## src/rtl/boot_pkg.sv

```systemverilog
// rtl/boot_pkg.sv - state encoding and framing constants shared by the boot image writer
package boot_pkg;

  typedef enum logic [2:0] {HDR, DATA, WRITE, CSUM, DONE, ERR} boot_state_t;

  localparam int HDR_BYTES  = 4;
  localparam int CSUM_BYTES = 4;

  function automatic int max_int(input int a, input int b);
    return (a > b) ? a : b;
  endfunction

endpackage

```

## src/rtl/byte_packer.sv

```systemverilog
// rtl/byte_packer.sv - little-endian byte-to-word gatherer with a run-time word width
// The word appears combinationally, together with word_valid, on the cycle its last byte is taken.
module byte_packer #(
  parameter int MAX_BYTES = 4,
  localparam int CNT_W = $clog2(MAX_BYTES + 1)
) (
  input  logic                   clk,
  input  logic                   reset,
  input  logic                   byte_valid,
  input  logic [7:0]             byte_data,
  input  logic [CNT_W-1:0]       num_bytes,
  output logic [MAX_BYTES*8-1:0] word,
  output logic                   word_valid
);

  logic [MAX_BYTES*8-1:0] shift_q;
  logic [MAX_BYTES*8-1:0] gathered;
  logic [CNT_W-1:0]       count_q;
  logic                   last;

  // Bytes enter at the top; a short word is right-aligned, pushing older bytes out.
  assign gathered   = {byte_data, shift_q[MAX_BYTES*8-1:8]};
  assign word       = gathered >> (8 * (MAX_BYTES - int'(num_bytes)));
  assign last       = (count_q == num_bytes - CNT_W'(1));
  assign word_valid = byte_valid & last;

  always_ff @(posedge clk) begin
    if (reset) begin
      shift_q <= '0;
      count_q <= '0;
    end else if (byte_valid) begin
      shift_q <= gathered;
      count_q <= last ? '0 : count_q + CNT_W'(1);
    end
  end

endmodule

```

## src/rtl/boot_image_writer.sv

```systemverilog
// rtl/boot_image_writer.sv - SD byte stream to RAM word writer driven by a word-count header
// BOOT_IMAGE_CHECKSUM_EN adds a trailing 32-bit sum check before done.
module boot_image_writer
  import boot_pkg::*;
#(
  parameter int                DATA_W    = 32,
  parameter int                ADDR_W    = 20,
  parameter logic [ADDR_W-1:0] BASE_ADDR = '0,
  parameter int                MAX_WORDS = 1 << 16
) (
  input  logic              clk,
  input  logic              reset,
  input  logic              in_valid,
  input  logic [7:0]        in_data,
  output logic              in_ready,
  output logic [ADDR_W-1:0] m_addr,
  output logic [DATA_W-1:0] m_data,
  output logic              m_sig_write,
  input  logic              m_is_ready,
  output logic              done,
  output logic              error
);

  localparam int WORD_BYTES = DATA_W / 8;
  localparam int PACK_BYTES = max_int(WORD_BYTES, max_int(HDR_BYTES, CSUM_BYTES));
  localparam int CNT_W      = $clog2(PACK_BYTES + 1);
  localparam logic [31:0] MAX_LEN = 32'(MAX_WORDS);

`ifdef BOOT_IMAGE_CHECKSUM_EN
  localparam boot_state_t END_STATE = CSUM;
`else
  localparam boot_state_t END_STATE = DONE;
`endif

  boot_state_t             state;
  boot_state_t             state_next;
  logic [31:0]             len_q;
  logic [31:0]             count_q;
  logic [31:0]             count_inc;
  logic                    byte_take;
  logic                    wr_done;
  logic [CNT_W-1:0]        pack_bytes;
  logic [PACK_BYTES*8-1:0] pack_word;
  logic [31:0]             pack_word32;
  logic                    pack_valid;

  assign byte_take   = in_valid & in_ready;
  assign wr_done     = (state == WRITE) & m_is_ready;
  assign count_inc   = count_q + 32'd1;
  assign pack_word32 = pack_word[31:0];

  always_comb begin
    pack_bytes = CNT_W'(HDR_BYTES);
    if (state == DATA) pack_bytes = CNT_W'(WORD_BYTES);
    else if (state == CSUM) pack_bytes = CNT_W'(CSUM_BYTES);
  end

  byte_packer #(
    .MAX_BYTES (PACK_BYTES)
  ) u_packer (
    .clk        (clk),
    .reset      (reset),
    .byte_valid (byte_take),
    .byte_data  (in_data),
    .num_bytes  (pack_bytes),
    .word       (pack_word),
    .word_valid (pack_valid)
  );

`ifdef BOOT_IMAGE_CHECKSUM_EN
  logic [31:0] sum_q;

  always_ff @(posedge clk) begin
    if (reset) sum_q <= '0;
    else if (wr_done) sum_q <= sum_q + 32'(m_data);
  end
`endif

  always_comb begin
    state_next = state;
    case (state)
      HDR: begin
        if (pack_valid) begin
          if (pack_word32 > MAX_LEN) state_next = ERR;
          else if (pack_word32 == '0) state_next = END_STATE;
          else state_next = DATA;
        end
      end
      DATA: begin
        if (pack_valid) state_next = WRITE;
      end
      WRITE: begin
        if (m_is_ready) state_next = (count_inc == len_q) ? END_STATE : DATA;
      end
`ifdef BOOT_IMAGE_CHECKSUM_EN
      CSUM: begin
        if (pack_valid) state_next = (pack_word32 == sum_q) ? DONE : ERR;
      end
`endif
      default: state_next = state;
    endcase
  end

  // Handshake outputs are registered from the next state so they line up with it.
  always_ff @(posedge clk) begin
    if (reset) begin
      state       <= HDR;
      in_ready    <= 1'b0;
      m_sig_write <= 1'b0;
      done        <= 1'b0;
      error       <= 1'b0;
    end else begin
      state       <= state_next;
      in_ready    <= (state_next == HDR) || (state_next == DATA) || (state_next == CSUM);
      m_sig_write <= (state_next == WRITE);
      done        <= (state_next == DONE);
      error       <= (state_next == ERR);
    end
  end

  always_ff @(posedge clk) begin
    if (reset) begin
      len_q   <= '0;
      count_q <= '0;
      m_addr  <= BASE_ADDR;
      m_data  <= '0;
    end else begin
      if ((state == HDR) && pack_valid) len_q <= pack_word32;
      if ((state == DATA) && pack_valid) m_data <= pack_word[DATA_W-1:0];
      if (wr_done) begin
        m_addr  <= m_addr + ADDR_W'(1);
        count_q <= count_inc;
      end
    end
  end

endmodule
```

## config.mk

```make
export PLATFORM = asap7
export DESIGN_NAME = boot_image_writer
export DESIGN_NICKNAME = d
export VERILOG_FILES = /design/src/rtl/boot_pkg.sv /design/src/rtl/byte_packer.sv /design/src/rtl/boot_image_writer.sv
export SDC_FILE = /design/constraint.sdc
export NUM_CORES = 1
export LEC_CHECK = 0
export BUFFER_PORTS_ARGS = -buffer_cell BUFx2_ASAP7_75t_R
export CORE_MARGIN = 2.5
export CORE_UTILIZATION = 60
export CORNER = WC
export CTS_BUF_LIST = BUFx4_ASAP7_75t_R
export CTS_CLUSTER_DIAMETER = 40
export CTS_CLUSTER_SIZE = 8
export DETAILED_ROUTE_END_ITERATION = 16
export PLACE_DENSITY = 0.81
export SLEW_MARGIN = 0
export SYNTH_ARGS = -nofsm -noshare
export SYNTH_HDL_FRONTEND = slang
export SYNTH_SLANG_ARGS = --single-unit
```

## constraint.sdc

```tcl
# times in ps, capacitances in fF
create_clock -name clk -period 890 [get_ports clk]
set_input_delay 133.5 -clock clk [delete_from_list [all_inputs] [get_ports clk]]
set_output_delay 133.5 -clock clk [all_outputs]
set_load 3 [all_outputs]
```

==> results_dict.tcl, run 1 <==
set metrics [dict create \
    syn_inst 988 \
    grt_max_degree 81 \
    die_h_um 19.38 \
    final_cell_mix "DFFHQNx1, INVx1, OA211x2, NAND2x1, BUFx2" \
    vias_per_cell 7.695 \
    rsz0062_at_grt "false" \
    ys_seq_area_share_pct 35.25 \
    postRouteWirelength_um 2334 \
    end_kind "flop" \
    max_freq_mhz 1359 \
    yosysUniqueCellTypes 41 \
    pre_cts_slack_ps 168.4 \
    placed_area_um2 121.0 \
    grt_pass1_wl_um 3627 \
    relSlewSlack_pct 23.63 \
    drive_gt1_share_pct 38.16 \
    finalCritPeriodShare_pct 82.68 \
    grtUsageTotal_pct 7.233 \
    grt_pass1_vias 7245 \
    finalMaxSlewViolations 0 \
    critPathTopFamily "simple AND/OR/NAND/NOR gates" \
    critPathMaxFanout 18 \
    min_path_type "primary input to flop" \
    cp_data_arrival_time_ps 843 \
    antenna_left 0 \
    dp.cells 1018 \
    diodes 0 \
    start_util_pct 61.76 \
    setup_viol 0 \
    wire_per_inst_um 2.223 \
    fillerInstances 1005 \
    die-area_um2 375.6 \
    num_io_pins 68 \
    ctsLongestPathBuffers 2 \
    die_w_um 19.38 \
    ctsResizeCount 0 \
    seq_area_um2 43.74 \
    core_area_um2 200.9 \
    max_cap_viol_count 0 \
    yosysWarnings 1 \
    powerDensity_mw_per_mm2 2185 \
    row_count 52 \
    cpMaxStageDelayCell "OR3x1" \
    worstSkewPairLatency_ps 114 \
    crit_type "flop to flop" \
    holdWs_ps 65.06 \
    cts_sinks 150 \
    final_area_um2 124.5 \
    setup_slack_ps 154.1 \
    final_common_cell "DFFHQNx1" \
    avgSynthCellArea_um2 0.1256 \
    vias 8080 \
    finalSetupTns_ps 0 \
    cts_tree "done" \
    firstDrtPassIters 4 \
    synth-seq-cells 150 \
    syn_nets 1000 \
    cp_cell_sequence "OR5x2 -> OR3x1 -> OR4x1 -> AO221x1 -> AO32x1 -> OR5x1 -> OA31x2 -> OA211x2" \
    netlist_area_um2 124.1 \
    layout.nets 945 \
    cts.clk_slew.worst_paths_ps 42 \
    hpwl_um 1712 \
    startpoint_type "flop" \
    fin_cells 1050 \
    place.port_buffers 67 \
    postCtsSetupBuffers 0 \
    drcViolationCount 0 \
    finClkSkew_ps 8.821 \
    hold_violations 0 \
    worst_pin_slew_ps 244.4 \
    area_growth_pct 0.3054 \
    power_leakage_nw 1705 \
    place_congestion 0.5913 \
    grt_overflow 0 \
    ir_drop_mv 0.9622 \
    status "complete, no violations" \
    cts_root_buf "BUFx4" \
    multi_input_area_um2 63.45 \
    ctsHoldBuffers 0 \
    cp_num_buf_inv 0 \
    drt_iter0_drc 224 \
    post-route-min-period_ps 735.9 \
    ctsHtreeMaxLevel 4 \
    cpPeakStageDelay_ps 127 \
    cts_made_buffers 17 \
    cp_data_required_time_ps 997 \
]
-- final cells by class --
class / instances / share of cell area (%)
repair buffers: 74 / 4.428
clock inverters: 14 / 1.347
flip-flops and latches: 150 / 35.14
inverters: 117 / 4.194
multi-input cells: 573 / 50.98
clock buffers: 18 / 1.476
well taps: 104 / 2.436
-- cells in the mapped netlist, drive strengths merged --
library cell	number	share of area, %
DFFHQN	150	35
OA21	18	1.5
OA221	2	0.38
AO21	27	1.9
NAND3	1	0.13
AO221	5	0.59
AND5	10	0.94
OR5	9	0.87
AOI211	6	0.85
XOR2	15	1.9
AND4	12	1.0
NAND2	91	6.4
XNOR2	45	5.8
OR2	26	1.9
NOR2	12	0.85
AND2	32	2.3
AO31	4	0.75
MAJ	1	0.11
OA211	102	9.6
AOI21	4	0.38
NOR3	12	1.6
OAI21	20	1.9
AO22	2	0.21
BUF	148	9.4
OR4	25	2.1
AND3	35	2.5
INV	117	4.2
OA31	4	0.70
OR3	47	3.3
AO211	1	0.19
AOI221	2	0.33
AO32	3	0.28
-- worst paths after layout --
path | start | end | slack, ps | depth (start not counted)
worst max-delay path | count_q[1]$_SDFFE_PP0P_ | error$_SDFF_PP0_ | 154 | 8
worst min-delay path | in_data[1] | u_packer.shift_q[25]$_SDFFE_PP0P_ | 65 | 2
worst max register to register | count_q[1]$_SDFFE_PP0P_ | error$_SDFF_PP0_ | 154 | 8
worst min register to register | count_q[6]$_SDFFE_PP0P_ | count_q[6]$_SDFFE_PP0P_ | 95 | 1
-- worst register-to-register path: cells and delay by family (launching register included) --
| family | cells | stage delay (ps) |
|---|---|---|
| AND/OR/NAND/NOR | 4 | 417 |
| AO/OA/AOI/OAI | 4 | 189 |
| flip-flops | 1 | 126 |
-- through the flow --
step,power [mW],utilization (%)
finish,0.2719,61.95
global route,0.2782,61.95
CTS,0.2725,61.95
detailed placement,0.1822,60.20
global placement,0.1821,60.20
floorplan,0.1817,-
-- per-layer routing --
metal | GRT usage (%) | wire length, um | vias up
M7 | 0 | 0 | -
M6 | 0 | 0 | 0
M5 | 1.471 | 52 | 0
M4 | 2.949 | 277 | 69
M3 | 14.22 | 1136 | 516
M2 | 16.48 | 867 | 4329
M1 | - | - | 3166
-- registers in the layout (all words and copies together) (netlist names) --
name / cells
error: 1
m_sig_write: 1
len_q: 32
count_q: 32
m_data: 32
in_ready: 1
u_packer.count_q: 3
u_packer.shift_q: 24
done: 1
state: 3
m_addr: 20
-- cells by family after synthesis --
| logic type | count (synthesis) | synth area share [%] |
|---|---|---|
| buf+inv | 265 | 13.62 |
| fa+ha+maj | 1 | 0.1057 |
| xor+xnor | 60 | 7.778 |
| simple gates | 312 | 23.75 |
| flops | 150 | 35.25 |
| compound gates | 200 | 19.50 |
-- power breakdown --
group / internal, mW / total, mW / switching, mW / leakage, nW
logic: 0.00581 / 0.0147 / 0.00758 / 1270
clock network: 0.0351 / 0.0963 / 0.0612 / 49.9
registers: 0.158 / 0.161 / 0.00223 / 382
total: 0.199 / 0.272 / 0.0710 / 1700
(Power assumes the default switching activity.)
==> run 2: changes to the inputs <==
--- a/config.mk
+++ b/config.mk
@@ -7,13 +7,13 @@
 export LEC_CHECK = 0
 export BUFFER_PORTS_ARGS = -buffer_cell BUFx2_ASAP7_75t_R
 export CORE_MARGIN = 2.5
-export CORE_UTILIZATION = 60
+export CORE_UTILIZATION = 56
 export CORNER = WC
 export CTS_BUF_LIST = BUFx4_ASAP7_75t_R
 export CTS_CLUSTER_DIAMETER = 40
 export CTS_CLUSTER_SIZE = 8
 export DETAILED_ROUTE_END_ITERATION = 16
-export PLACE_DENSITY = 0.81
+export PLACE_DENSITY = 0.8
 export SLEW_MARGIN = 0
 export SYNTH_ARGS = -nofsm -noshare
 export SYNTH_HDL_FRONTEND = slang
==> constraint.sdc (replaced) <==
# times in ps, capacitances in fF
create_clock -name clk -period 670 [get_ports clk]
set_input_delay 100.5 -clock clk [delete_from_list [all_inputs] [get_ports clk]]
set_output_delay 100.5 -clock clk [all_outputs]
set_load 3 [all_outputs]
==> run 2 against run 1 <==
Effect of this change:
- critical path depth is 1 higher
- combinational power is 31% higher
- worst setup slack worse by 130 ps
- total power is 40% higher
- sequential cell count stayed put
- design area is 3.7% higher
- clock power is 53% higher
- worst hold slack worse by 36 ps
- utilization is 2.1 points lower
- largest cell class unchanged
- largest power group unchanged
==> results_dict.tcl, run 2 (synthesized netlist as in run 1, its figures left out) <==
set metrics [dict create \
    firstDrtPassIters 4 \
    cts_tree "done" \
    cp_data_arrival_time_ps 739 \
    min_from "in_data[7]" \
    utilization_pct 59.83 \
    layout.nets 980 \
    final_common_cell "DFFHQNx1" \
    place.port_buffers 67 \
    finalSetupTns_ps 0 \
    start_util_pct 57.52 \
    setup_viol 0 \
    grt_overflow 0 \
    worstSkewPairLatency_ps 119 \
    grt_pass1_wl_um 3734 \
    max_cap_viol_count 0 \
    drt_iter0_drc 250 \
    die_w_um 19.89 \
    hold_violations 0 \
    area_growth_pct 4.007 \
    power_leakage_nw 1778 \
    critPathMaxFanout 8 \
    final_cell_mix "DFFHQNx1, INVx1, BUFx2, OA211x2, NAND2x1" \
    setup.worst_path.start "count_q[3]$_SDFFE_PP0P_" \
    finClkSkew_ps 10.91 \
    status "complete, no violations" \
    place_congestion 0.5659 \
    hpwl_um 1795 \
    relSlewSlack_pct 32.72 \
    max_freq_mhz 1548 \
    reg_top3 "count_q: 32 flops, len_q: 32 flops, m_data: 32 flops" \
    rsz0062_at_grt "false" \
    reg2reg_from "count_q[3]$_SDFFE_PP0P_" \
    ctsHoldBuffers 0 \
    cp_data_required_time_ps 763 \
    die_h_um 19.89 \
    finalMaxSlewViolations 0 \
    ir_drop_mv 1.270 \
    postCtsSetupBuffers 0 \
    powerDensity_mw_per_mm2 2940 \
    drcViolationCount 0 \
    grtUsageTotal_pct 7.272 \
    vias 8219 \
    holdWs_ps 28.74 \
    core_area_um2 215.7 \
    min_path_type "primary input to flop" \
    finalCritPeriodShare_pct 96.40 \
    startpoint_type "flop" \
    end_kind "flop" \
    die-area_um2 395.4 \
    ctsResizeCount 0 \
    ctsLongestPathBuffers 2 \
    antenna_left 0 \
    row_count 54 \
    cts_root_buf "BUFx4" \
    grt_max_degree 100 \
    cts.clk_slew.worst_paths_ps 48 \
    postRouteWirelength_um 2399 \
    ctsHtreeMaxLevel 4 \
    crit_type "flop to flop" \
    cts_made_buffers 17 \
    cts_sinks 150 \
    grt_pass1_vias 7277 \
    num_io_pins 68 \
    worst_pin_slew_ps 215.3 \
    diodes 0 \
    drive_gt1_share_pct 40.37 \
    post-route-min-period_ps 645.9 \
    wire_per_inst_um 2.203 \
    vias_per_cell 7.547 \
]
run 2: cell count changes in the layout (fill, tap and decap cells not counted):
cell          change
INVx6             +3
CKINVDCx10        +1
CKINVDCx6p67      +2
BUFx5             +1
BUFx4             -1
INVx5             -4
BUFx3             -1
INVx2             -1
BUFx2            +34
CKINVDCx8         +4
INVx3             -4
BUFx6f            +1
run 2: where the power goes:
part | switching (mW) | internal (mW) | leakage, nW
Sequential | 0.00301 | 0.210 | 382
Combinational | 0.0102 | 0.00781 | 1330
Clock | 0.0955 | 0.0512 | 62.2
Total | 0.109 | 0.269 | 1780
run 2: path summary, 6_finish.rpt:
check,cells past startpoint,to,slack [ps]
max,9,done$_SDFF_PP0_,24
min,2,u_packer.shift_q[31]$_SDFFE_PP0P_,29
max reg2reg,9,done$_SDFF_PP0_,24
min reg2reg,1,count_q[24]$_SDFFE_PP0P_,96
run 2: metal layers:
layer / GRT usage (%) / vias to the layer above / routed length, um
M3: 13.57 / 506 / 1106
M7: 0 / - / 0
M2: 17.40 / 4427 / 964
M6: 0 / 0 / 0
M1: - / 3236 / -
M5: 1.173 / 0 / 39
M4: 3.320 / 50 / 288
run 2: critical path: stages (launching register included):
cell and delay, ps:
DFFHQNx1 104, OR5x2 88, OR3x1 66, BUFx2 57, NOR3x1 46, XNOR2x2 66, XNOR2x2 42, AND5x1 62
AO31x2 37, AND4x2 52
run 2: area by class of cell:
type / instances / area (um2)
multi-input combinational: 573 / 63.45
tap: 108 / 3.149
clock inverter: 15 / 3.601
inverter: 117 / 5.220
timing repair buffer: 109 / 8.165
sequential: 150 / 43.74
clock buffer: 17 / 1.735
fill: 1026 / 86.66
run 2: stage by stage:
stage / cell area (um2) / std cells / setup WS [ps] / power [mW]
6_report: 129.1 / 1089 / 24.12 / 0.3795
5_1_grt: 129.1 / 1089 / 9.037 / 0.3887
4_1_cts: 129.1 / 1089 / 28.01 / 0.3809
3_5_place_dp: 123.7 / 1057 / 35.68 / 0.2418
3_3_place_gp: 123.7 / 1057 / 40.81 / 0.2416
2_1_floorplan: 124.1 / 988 / 11.98 / 0.2408
==> run 3: changes to the inputs <==
--- a/config.mk
+++ b/config.mk
@@ -7,13 +7,13 @@
 export LEC_CHECK = 0
 export BUFFER_PORTS_ARGS = -buffer_cell BUFx2_ASAP7_75t_R
 export CORE_MARGIN = 2.5
-export CORE_UTILIZATION = 56
+export CORE_UTILIZATION = 55
 export CORNER = WC
-export CTS_BUF_LIST = BUFx4_ASAP7_75t_R
 export CTS_CLUSTER_DIAMETER = 40
 export CTS_CLUSTER_SIZE = 8
 export DETAILED_ROUTE_END_ITERATION = 16
-export PLACE_DENSITY = 0.8
+export PLACE_DENSITY = 0.78
+export RECOVER_POWER = 50
 export SLEW_MARGIN = 0
 export SYNTH_ARGS = -nofsm -noshare
 export SYNTH_HDL_FRONTEND = slang
==> run 3 against run 2 <==
Effect of this change:
- the flow now finishes with violations (max-slew violations)
- count of clock-buffer cells in the layout rose by 3
- register-to-register slack better by 2 ps
- sequential cell count unchanged
- critical endpoint is now error$_SDFF_PP0_
- routed wire length rose by 2.3%
- non-clock buffer count is the same
==> results_dict.tcl, run 3 (synthesized netlist as in run 1, its figures left out) <==
set metrics [dict create \
    fillerInstances 1099 \
    startpoint_type "flop" \
    setup_viol 0 \
    firstDrtPassIters 4 \
    ctsHoldBuffers 0 \
    violations "max-slew violations" \
    min_path_cells 2 \
    holdWs_ps 23.85 \
    final_area_um2 131.0 \
    crit_type "flop to flop" \
    hold_end "u_packer.shift_q[31]$_SDFFE_PP0P_" \
    total_power_mw 0.4497 \
    postRouteWirelength_um 2453 \
    max_freq_mhz 1553 \
    vias 8355 \
    min_path_type "primary input to flop" \
    grt_max_degree 97 \
    cts_tree "done" \
    finalSetupTns_ps 0 \
    reg_top3 "count_q: 32 flops, len_q: 32 flops, m_data: 32 flops" \
    final_common_cell "DFFHQNx1" \
    antenna_left 0 \
    grt_overflow 0 \
    final_cell_mix "DFFHQNx1, INVx1, BUFx2, OA211x2, NAND2x1" \
    cp_data_required_time_ps 786 \
    row_count 54 \
    ff2ff_setup_slack_ps 26 \
    finalMaxSlewViolations 97 \
    cts_root_buf "BUFx4" \
    cts.clk_slew.worst_paths_ps 28 \
    start_util_pct 56.90 \
    hold_violations 0 \
    die_h_um 20.02 \
    placed_area_um2 123.8 \
    end_kind "flop" \
    utilization_pct 60.07 \
    ctsHtreeMaxLevel 4 \
    die-area_um2 400.8 \
    power_leakage_nw 1830 \
    grtUsageTotal_pct 7.211 \
    grt_pass1_wl_um 3824 \
    layout.nets 980 \
    core_area_um2 218.1 \
    max_cap_viol_count 0 \
    area_growth_pct 5.581 \
    die_w_um 20.02 \
    vias_per_cell 7.672 \
    worst_pin_slew_ps 413.9 \
    diodes 0 \
    ir_drop_mv 1.863 \
    powerDensity_mw_per_mm2 3433 \
    r2r_cells 8 \
    cts_made_buffers 17 \
    grt_pass1_vias 7385 \
    cp_data_arrival_time_ps 760 \
    post-route-min-period_ps 643.9 \
    rsz0062_at_grt "false" \
    ctsLongestPathBuffers 2 \
    num_io_pins 68 \
    critPathMaxFanout 10 \
    place_congestion 0.5524 \
    finalCritPeriodShare_pct 96.10 \
    drive_gt1_share_pct 40.47 \
    drcViolationCount 0 \
    hpwl_um 1791 \
    drt_iter0_drc 263 \
    status "complete, but fails checks" \
    min_from "in_data[7]" \
    reg2reg_from "count_q[3]$_SDFFE_PP0P_" \
    finClkSkew_ps 9.679 \
    cts_sinks 150 \
    r2r_end "error$_SDFF_PP0_" \
    wire_per_inst_um 2.253 \
    relSlewSlack_pct -29.35 \
    worstSkewPairLatency_ps 127 \
    place.port_buffers 67 \
]
==> run 3: cell types whose count changed in the layout (fill, tap and decap cells not counted), sizes merged <==
cell,before,now
BUF,126,129
CKINVDC,9,8
INV,123,121
==> run 3: cell type report <==
cell class,count,area (um2),area share (%)
clock buffers,20,4.316,3.294
clock inverters,12,3.018,2.304
inverters,117,5.190,3.962
multi-input cells,573,63.47,48.44
flip-flops and latches,150,43.74,33.39
well taps,108,3.149,2.404
repair buffers,109,8.136,6.210
==> run 3: critical path, cell delays in order (launching register included) <==
cell,delay [ps]
DFFHQNx1,98
OR4x1,97
OR3x2,90
OR3x1,67
XNOR2x2,57
AO221x1,53
OR5x1,76
OA31x2,43
OA211x2,50
==> run 3: power breakdown <==
part,internal (mW),switching [mW],total (mW)
logic,0.00781,0.0101,0.0193
registers,0.212,0.00302,0.215
clock network,0.118,0.0969,0.215
total,0.338,0.110,0.450
==> run 3: how the worst max path moves through the flow <==
stage                                  startpoint                to  slack [ps]  cells past startpoint
after floorplan           count_q[1]$_SDFFE_PP0P_  error$_SDFF_PP0_          12                     12
after detailed placement  count_q[3]$_SDFFE_PP0P_  error$_SDFF_PP0_          31                      8
after CTS                 count_q[3]$_SDFFE_PP0P_  error$_SDFF_PP0_          15                      8
final                     count_q[3]$_SDFFE_PP0P_  error$_SDFF_PP0_          26                      8
after global placement    count_q[3]$_SDFFE_PP0P_  error$_SDFF_PP0_          34                      8
after global routing      count_q[3]$_SDFFE_PP0P_  error$_SDFF_PP0_          14                      8
==> run 3: repair_timing <==
action | 4_1_cts | 5_1_grt
gates resized for setup | 0 | 1
setup buffers | 0 | 0
setup endpoints to repair | 0 | 1
==> run 3: stage by stage <==
| stage | worst slack (ps) | cells |
|---|---|---|
| 2_1_floorplan | 11.98 | 988 |
| 3_3_place_gp | 34.34 | 1057 |
| 3_5_place_dp | 30.78 | 1057 |
| 4_1_cts | 15.06 | 1089 |
| 5_1_grt | 13.65 | 1089 |
| 6_report | 26.15 | 1089 |
==> run 3: per-layer routing <==
metal | GRT usage [%] | wire (um) | up-vias
M2 | 16.62 | 943 | 4506
M6 | 0 | 0 | 0
M3 | 13.72 | 1153 | 573
M7 | 0 | 0 | -
M5 | 1.149 | 33 | 0
M1 | - | - | 3237
M4 | 3.631 | 322 | 39
